`src/rtl/conv_pkg.sv`:
```
// rtl/conv_pkg.sv - shared geometry, widths and FSM states for the conv window scheduler
package conv_pkg;

  localparam int IMG_W   = 8;
  localparam int IMG_H   = 8;
  localparam int K       = 3;
  localparam int OUT_W   = IMG_W - K + 1;
  localparam int OUT_H   = IMG_H - K + 1;
  localparam int NUM_WIN = OUT_W * OUT_H;
  localparam int DW_DEF  = 16;
  localparam int AW_DEF  = 6;
  localparam int PW      = 3;

  typedef enum logic [2:0] {
    S_IDLE,
    S_ISSUE,
    S_WAIT,
    S_WRITE,
    S_DONE
  } state_e;

endpackage

```
`src/rtl/conv_pos_counter.sv`:
```
// rtl/conv_pos_counter.sv - raster row/col window counter with a running linear result address
module conv_pos_counter
  import conv_pkg::*;
#(
  parameter int AW = AW_DEF
) (
  input  logic          clk,
  input  logic          reset,
  input  logic          clear_i,
  input  logic          inc_i,
  output logic [PW-1:0] row_o,
  output logic [PW-1:0] col_o,
  output logic [AW-1:0] addr_o,
  output logic          last_o
);

  logic [PW-1:0] row_q, row_d;
  logic [PW-1:0] col_q, col_d;
  logic [AW-1:0] addr_q, addr_d;
  logic          col_last;

  assign col_last = (col_q == PW'(OUT_W - 1));
  assign last_o   = (addr_q == AW'(NUM_WIN - 1));
  assign row_o    = row_q;
  assign col_o    = col_q;
  assign addr_o   = addr_q;

  // The address advances alongside row/col so row*OUT_W+col never needs a multiplier.
  always_comb begin
    row_d  = row_q;
    col_d  = col_q;
    addr_d = addr_q;
    if (clear_i) begin
      row_d  = '0;
      col_d  = '0;
      addr_d = '0;
    end else if (inc_i && !last_o) begin
      addr_d = addr_q + AW'(1);
      if (col_last) begin
        col_d = '0;
        row_d = row_q + PW'(1);
      end else begin
        col_d = col_q + PW'(1);
      end
    end
  end

  always_ff @(posedge clk) begin
    if (reset) begin
      row_q  <= '0;
      col_q  <= '0;
      addr_q <= '0;
    end else begin
      row_q  <= row_d;
      col_q  <= col_d;
      addr_q <= addr_d;
    end
  end

endmodule

```
`src/rtl/conv_window_scheduler.sv`:
```
// rtl/conv_window_scheduler.sv - issues 3x3 window requests in raster order and writes results back
module conv_window_scheduler
  import conv_pkg::*;
#(
  parameter int DW = DW_DEF,
  parameter int AW = AW_DEF
) (
  input  logic          clk,
  input  logic          reset,
  input  logic          in_st,
  input  logic          abort,
  output logic          busy,
  output logic          win_valid,
  input  logic          win_ready,
  output logic [PW-1:0] win_row,
  output logic [PW-1:0] win_col,
  input  logic          res_valid,
  input  logic [DW-1:0] res_data,
  output logic          wr_en,
  output logic [AW-1:0] wr_addr,
  output logic [DW-1:0] wr_data,
  output logic          out_st
);

  state_e        state_q, state_d;
  logic          busy_q, busy_d;
  logic [DW-1:0] data_q, data_d;
  logic          cnt_clear;
  logic          cnt_inc;
  logic          cnt_last;
  logic          aborting;

  conv_pos_counter #(
    .AW (AW)
  ) u_pos (
    .clk     (clk),
    .reset   (reset),
    .clear_i (cnt_clear),
    .inc_i   (cnt_inc),
    .row_o   (win_row),
    .col_o   (win_col),
    .addr_o  (wr_addr),
    .last_o  (cnt_last)
  );

  assign aborting = abort && (state_q != S_IDLE);
  assign busy     = busy_q;
  assign wr_data  = data_q;

  always_comb begin
    state_d   = state_q;
    data_d    = data_q;
    cnt_clear = 1'b0;
    cnt_inc   = 1'b0;
    win_valid = 1'b0;
    wr_en     = 1'b0;
    out_st    = 1'b0;
    case (state_q)
      S_IDLE: begin
        if (in_st) begin
          cnt_clear = 1'b1;
          state_d   = S_ISSUE;
        end
      end
      S_ISSUE: begin
        win_valid = 1'b1;
        if (win_ready) state_d = S_WAIT;
      end
      S_WAIT: begin
        if (res_valid) begin
          data_d  = res_data;
          state_d = S_WRITE;
        end
      end
      S_WRITE: begin
        wr_en = 1'b1;
        if (cnt_last) begin
          state_d = S_DONE;
        end else begin
          cnt_inc = 1'b1;
          state_d = S_ISSUE;
        end
      end
      S_DONE: begin
        out_st  = 1'b1;
        state_d = S_IDLE;
      end
      default: state_d = S_IDLE;
    endcase

    // Abort suppresses every outward strobe in the cycle it is seen, so nothing leaks.
    if (aborting) begin
      state_d   = S_IDLE;
      data_d    = data_q;
      cnt_inc   = 1'b0;
      win_valid = 1'b0;
      wr_en     = 1'b0;
      out_st    = 1'b0;
    end
    busy_d = (state_d != S_IDLE);
  end

  always_ff @(posedge clk) begin
    if (reset) begin
      state_q <= S_IDLE;
      busy_q  <= 1'b0;
      data_q  <= '0;
    end else begin
      state_q <= state_d;
      busy_q  <= busy_d;
      data_q  <= data_d;
    end
  end

endmodule

```
`config.mk`:
```
export PLATFORM = ihp-sg13g2
export DESIGN_NAME = conv_window_scheduler
export DESIGN_NICKNAME = d
export VERILOG_FILES = /design/src/rtl/conv_pkg.sv /design/src/rtl/conv_pos_counter.sv /design/src/rtl/conv_window_scheduler.sv
export SDC_FILE = /design/constraint.sdc
export NUM_CORES = 1
export LEC_CHECK = 0
export BUFFER_PORTS_ARGS = -buffer_cell sg13g2_buf_4
export CAP_MARGIN = 10
export CORE_MARGIN = 22
export CORE_UTILIZATION = 45
export CTS_CLUSTER_SIZE = 6
export DETAILED_ROUTE_END_ITERATION = 7
export PLACE_DENSITY = 0.72
export SLEW_MARGIN = 30
export SYNTH_ARGS = -nofsm -noshare
export SYNTH_HDL_FRONTEND = slang
export SYNTH_HIERARCHICAL = 1
export SYNTH_SLANG_ARGS = --single-unit
export TNS_END_PERCENT = 20
```
`constraint.sdc`:
```
create_clock -name clk -period 3 [get_ports clk]
set_input_delay 0.3 -clock clk [delete_from_list [all_inputs] [get_ports clk]]
set_output_delay 0.3 -clock clk [all_outputs]
set_load 0.02 [all_outputs]
```
==> results.py, run 1 <==
metrics = {
    "floorplan": {
        "initial_core_util_pct": 46.3,
        "row_count": 21,
        "n_tap_cell": 0,
        "die_height_um": 125,
        "io_pins": 54,
        "die_area_um2": 15700,
        "die-width_um": 125,
        "core-area_um2": 6400,
    },
    "critical_path": {
        "ff2ff_path_depth": 9,
        "rrSetupSlack_ns": 1.50,
        "path_class": "register to register",
        "end_kind": "register",
        "crit_required_ns": 3.09,
        "r2r-end": "u_pos/addr_o[5]",
        "crit_fanout": 8,
        "critPathArrivalTime_ns": 1.59,
        "start_kind": "register",
        "r2r-start": "u_pos/addr_o[2]",
    },
    "drt": {
        "wl_metal2_um": 3270,
        "drc": 0,
        "wl_metal3_um": 2310,
        "top_layer": "Metal4",
        "first_pass_iters": 4,
        "wl_metal4_um": 14,
        "wl_per_cell_um": 21.5,
        "drt_iter0_markers": 39,
        "routed_wl_um": 5600,
        "routed_via_density": 5.01,
        "vias": 1308,
        "route.antenna.remaining_nets": 0,
    },
    "yosys": {
        "syn_avg_cell_area_um2": 17.8,
        "syn_inst": 167,
        "synth_area_um2": 2970,
        "yosysSeqAreaShare_pct": 52.8,
        "ys_types": 35,
        "synth-seq-cells": 32,
        "synth_warnings": 4,
    },
    "clock_tree": {
        "hold_buffers": 0,
        "post-cts-setup-buffer-count": 0,
        "cts-root-buf": "buf_4",
        "cts_buffers": 9,
        "cts_tree": "done",
        "cts_resized": 0,
        "cts.clk_slew.worst_paths_ns": 0.04,
        "insertion_delay_ns": 0.22,
        "htree_levels": 3,
        "clock_sinks": 32,
        "cts_buffer_depth": 2,
    },
    "timing": {
        "finalSetupViolCount": 0,
        "setup_ws_ns": 1.50,
        "period_needed_ns": 1.50,
        "maxSlewViolCount": 0,
        "finalHoldViolations": 0,
        "worstMarginPinSlew_ns": 0.219,
        "max_freq_mhz": 665,
        "finalSetupTns_ns": 0,
        "drv_fanout": 0,
        "rsz0062_at_grt": "no",
        "post-route-period-util_pct": 50.1,
        "slew_headroom_pct": 91.3,
        "finClkSkew_ns": 0.00364,
    },
    "cells_and_area": {
        "area.growth.synth_to_final_pct": 36.0,
        "drive_gt1_share_pct": 36.8,
        "layout_common_cells": "buf_4 (62), dfrbpq_1 (32), tiehi (32), nand2_1 (27)",
        "final_area_um2": 4040,
        "final_common_cell": "buf_4",
        "fin_nets": 285,
        "final_core_util_pct": 63.0,
        "antenna_cells": 0,
    },
    "outcome": {
        "status": "finished clean",
    },
    "worst_hold_path": {
        "hold_path_end": "wr_data[13]",
        "min-delay-path-class": "primary input to register",
        "whs_path_depth": 2,
        "worstHoldStart": "reset",
    },
    "grt": {
        "grt_use_total_pct": 5.32,
        "grt_start_max_net_pins": 9,
        "grt_pass1_wl_um": 8890,
        "grt_pass1_vias": 1397,
        "antenna_found_initial": 0,
        "overflow": 0,
    },
    "placed_design": {
        "dpl-instance-area_um2": 3900,
        "dp_slack_ns": 1.48,
        "gp_congestion": 0.514,
        "dpl.hpwl_um": 4480,
        "port_buffers": 53,
    },
    "power_and_ir_drop": {
        "p_per_area_nw_per_um2": 207,
        "peakVddDrop_v": 0.00207,
        "p_leak_nw": 169,
    },
    "job": {
        "cap_violations": 0,
    },
}
## flip-flops by register name, summed over array words and instances (netlist names)
name	cells
u_pos/addr_o	6
wr_data	16
state_q	3
u_pos/col_o	3
busy	1
u_pos/row_o	3
## critical path, stage by stage (launching register included)
cell      delay, ns
dfrbpq_1       0.26
nor2b_2        0.06
nand4_1        0.09
inv_2          0.08
nor3_1         0.18
buf_1          0.19
and3_1         0.18
nand4_1        0.14
xor2_1         0.12
nor2_1         0.06
## cell type report
type | count | area (um^2)
fill | 355 | 2370
sequential | 32 | 1570
multi-input combinational | 120 | 1230
timing repair buffer | 63 | 842
tie | 32 | 232
clock buffer | 9 | 131
inverter | 5 | 29.0
## where the power goes
group	total [mW]	internal (mW)	switching, mW
clock network	0.204	0.109	0.0949
registers	0.584	0.582	0.00163
logic	0.0471	0.0233	0.0238
## metal layers
| metal | vias up | GRT usage (%) |
|---|---|---|
| Metal4 | 0 | 0 |
| Metal1 | 748 | - |
| Metal5 | - | 0 |
| Metal3 | 6 | 7.71 |
| Metal2 | 554 | 14.5 |
## cells in the mapped netlist
cell	number	share of area (%)
nand2_1	27	6.6
tiehi	2	0.49
and3_1	1	0.43
nand2b_2	2	0.98
inv_1	4	0.73
a21oi_2	13	6.4
nor2b_2	1	0.43
nand2_2	10	3.7
a21oi_1	13	4.0
nand4_1	3	1.1
or3_1	1	0.43
nand3b_1	2	0.86
or3_2	4	2.0
buf_8	2	1.6
nor3_2	1	0.55
dfrbpq_1	32	53
xor2_1	3	1.5
nand2b_1	4	1.2
inv_2	1	0.24
dlygate4sd2_1	1	0.49
nor4_1	4	1.5
buf_4	3	1.5
buf_2	1	0.31
a21o_1	1	0.43
buf_1	1	0.24
nor2_2	1	0.37
and4_1	1	0.49
nor2_1	5	1.2
or2_1	5	1.5
nand3_1	4	1.2
o21ai_1	8	2.4
nor2b_1	1	0.31
or4_2	1	0.55
nor3_1	3	0.92
mux2_1	1	0.61
## stage by stage
stage | cells | hold WS (ns) | power (mW)
after floorplan | 197 | 0.299 | 0.612
after global placement | 252 | 0.291 | 0.636
after detailed placement | 252 | 0.293 | 0.637
after CTS | 261 | 0.234 | 0.841
after global routing | 261 | 0.218 | 0.866
final | 261 | 0.237 | 0.835
## worst max path at each step
stage,from,to,slack [ns],depth (start not counted)
after CTS,u_pos/addr_o[2],u_pos/addr_o[5],1.50,9
after global routing,u_pos/addr_o[2],u_pos/addr_o[5],1.33,9
after global placement,abort,u_pos/addr_o[5],1.53,8
final,u_pos/addr_o[2],u_pos/addr_o[5],1.50,9
after detailed placement,abort,u_pos/addr_o[5],1.48,8
after floorplan,u_pos/addr_o[3],u_pos/addr_o[5],1.66,10
## cell families after synthesis
logic type / after synthesis / share of synthesized area [%]
AO/OA/AOI/OAI: 35 / 13.2
XOR/XNOR: 3 / 1.47
AND/OR/NAND/NOR: 81 / 26.3
other: 2 / 0.489
flip-flops: 32 / 52.8
multiplexers: 1 / 0.612
buffers and inverters: 13 / 5.08
No activity file was read; power rests on OpenSTA's default activity.
==> run 2, diff against run 1 <==
--- a/config.mk
+++ b/config.mk
@@ -11,7 +11,7 @@
 export CORE_UTILIZATION = 45
 export CTS_CLUSTER_SIZE = 6
 export DETAILED_ROUTE_END_ITERATION = 7
-export PLACE_DENSITY = 0.72
+export PLACE_DENSITY = 0.74
 export SLEW_MARGIN = 30
 export SYNTH_ARGS = -nofsm -noshare
 export SYNTH_HDL_FRONTEND = slang
==> constraint.sdc (replaced) <==
create_clock -name clk -period 1.3 [get_ports clk]
set_input_delay 0.13 -clock clk [delete_from_list [all_inputs] [get_ports clk]]
set_output_delay 0.13 -clock clk [all_outputs]
set_load 0.02 [all_outputs]
==> run 2 against run 1 <==
Net effect: sequential power grew 130%; critical endpoint is now busy; cell count rose by 8.0%; critical path type unchanged; worst setup slack got worse by 1.4 ns.
==> results.py, run 2 (synthesis gave the netlist of run 1 again) <==
metrics = {
    "timing": {
        "finClkSkew_ns": 0.00731,
        "finalSetupViolCount": 0,
        "slew_headroom_pct": 90.4,
        "post-route-period-util_pct": 93.2,
        "drv_fanout": 0,
        "worstMarginPinSlew_ns": 0.240,
        "setup_ws_ns": 0.0883,
        "max_freq_mhz": 825,
        "finalHoldViolations": 0,
        "period_needed_ns": 1.21,
        "maxSlewViolCount": 0,
    },
    "critical_path": {
        "slowest_stage": "dfrbpq_2",
        "crit_chain": "nor2b_2 > nand4_1 > inv_2 > buf_1 > nand2b_1 > nand3_1 > and4_1 > or3_1",
        "critPathArrivalTime_ns": 1.31,
        "cp_slowest_stage_delay_ns": 0.20,
        "cp-startpoint": "u_pos/addr_o[5]",
        "crit_family": "simple AND/OR/NAND/NOR gates",
        "crit_required_ns": 1.40,
        "start_kind": "register",
        "end_kind": "register",
        "ff2ff_path_depth": 8,
        "path_class": "register to register",
        "worst-path-buf-inv": 2,
        "r2r-start": "u_pos/addr_o[5]",
        "crit_fanout": 6,
        "r2r-end": "busy",
        "rrSetupSlack_ns": 0.09,
    },
    "cells_and_area": {
        "layout_common_cells": "buf_4 (64), tiehi (32), dfrbpq_1 (28), nand2_1 (26), buf_1 (26)",
        "final_core_util_pct": 66.0,
        "area.growth.synth_to_final_pct": 42.4,
        "final_common_cell": "buf_4",
        "final_area_um2": 4220,
        "instances_no_fill": 282,
        "largest_register_ffs": 16,
        "fin_nets": 299,
        "antenna_cells": 0,
        "drive_gt1_share_pct": 37.9,
    },
    "drt": {
        "wl_per_cell_um": 20.9,
        "vias": 1388,
        "routed_via_density": 4.92,
        "drt_iter0_markers": 52,
        "routed_wl_um": 5900,
        "first_pass_iters": 4,
        "drc": 0,
        "route.antenna.remaining_nets": 0,
    },
    "floorplan": {
        "io_pins": 54,
        "die-width_um": 125,
        "n_tap_cell": 0,
        "die_area_um2": 15700,
        "initial_core_util_pct": 46.3,
        "row_count": 21,
        "core-area_um2": 6400,
        "die_height_um": 125,
    },
    "clock_tree": {
        "insertion_delay_ns": 0.22,
        "cts.clk_slew.worst_paths_ns": 0.04,
        "clock_sinks": 32,
        "cts_buffer_depth": 2,
        "cts_tree": "done",
        "cts-root-buf": "buf_4",
        "htree_levels": 3,
        "cts_buffers": 9,
    },
    "worst_hold_path": {
        "min-delay-path-class": "primary input to register",
        "whs_path_depth": 3,
        "hold_path_end": "wr_data[7]",
        "worstHoldStart": "res_data[7]",
    },
    "placed_design": {
        "dp_slack_ns": 0.0595,
        "port_buffers": 53,
        "gp_congestion": 0.533,
        "dpl.hpwl_um": 4670,
        "dpl-instance-area_um2": 4020,
        "dp_cells": 264,
    },
    "job": {
        "cap_violations": 0,
    },
    "grt": {
        "antenna_found_initial": 0,
        "overflow": 0,
        "grt_use_total_pct": 5.55,
        "grt_start_max_net_pins": 9,
        "grt_pass1_wl_um": 9500,
        "grt_pass1_vias": 1561,
    },
    "power_and_ir_drop": {
        "p_leak_nw": 158,
        "peakVddDrop_v": 0.00541,
        "p_per_area_nw_per_um2": 478,
    },
    "outcome": {
        "status": "finished clean",
    },
}
==> run 2: cell types whose count changed in the layout (fill, tap and decap cells not counted), sizes merged <==
cell  change
buf      +21
==> run 2: worst max-delay path by stage <==
stage	to	cells past startpoint
after CTS	u_pos/addr_o[5]	9
after global placement	u_pos/addr_o[5]	9
after floorplan	u_pos/addr_o[5]	10
after global routing	u_pos/addr_o[2]	10
final	busy	8
after detailed placement	u_pos/addr_o[5]	9
==> run 2: worst register-to-register path, delay by kind of cell (launching register included) <==
| kind | cells | stage delay (ns) |
|---|---|---|
| buf+inv | 2 | 0.19 |
| flops | 1 | 0.20 |
| simple gates | 6 | 0.72 |
==> run 2: per-stage QoR <==
| stage | hold WS [ns] | setup TNS, ns | total power, mW |
|---|---|---|---|
| finish | 0.0715 | 0 | 2.02 |
| global route | 0.0516 | -0.0100 | 2.09 |
| CTS | 0.0656 | 0 | 2.03 |
| detailed placement | 0.297 | 0 | 1.47 |
| global placement | 0.288 | 0 | 1.47 |
| floorplan | 0.199 | 0 | 1.41 |
==> run 2: where the power goes <==
part / total [mW] / internal, mW / switching [mW]
clock network: 0.558 / 0.313 / 0.245
logic: 0.113 / 0.0573 / 0.0556
registers: 1.35 / 1.34 / 0.00358
total: 2.02 / 1.71 / 0.304
==> run 2: what timing repair did <==
action	4_1_cts	5_1_grt
hold buffers	0	0
endpoints found under the setup margin	0	6
setup buffers	0	2
gates resized for setup	0	3
==> run 2: cell type report <==
cell class / count / area [um^2]
Multi-Input combinational cell: 120 / 1240
Inverter: 5 / 29.0
Timing Repair Buffer: 77 / 963
Clock buffer: 16 / 181
Sequential cell: 32 / 1570
Fill cell: 353 / 2180
Tie cell: 32 / 232
==> run 2: metal layers <==
layer	track usage [%]	routed length, um	vias up
Metal1	-	-	783
Metal2	14.2	3230	591
Metal3	8.71	2600	14
Metal4	0	62	0
Metal5	0	0	-
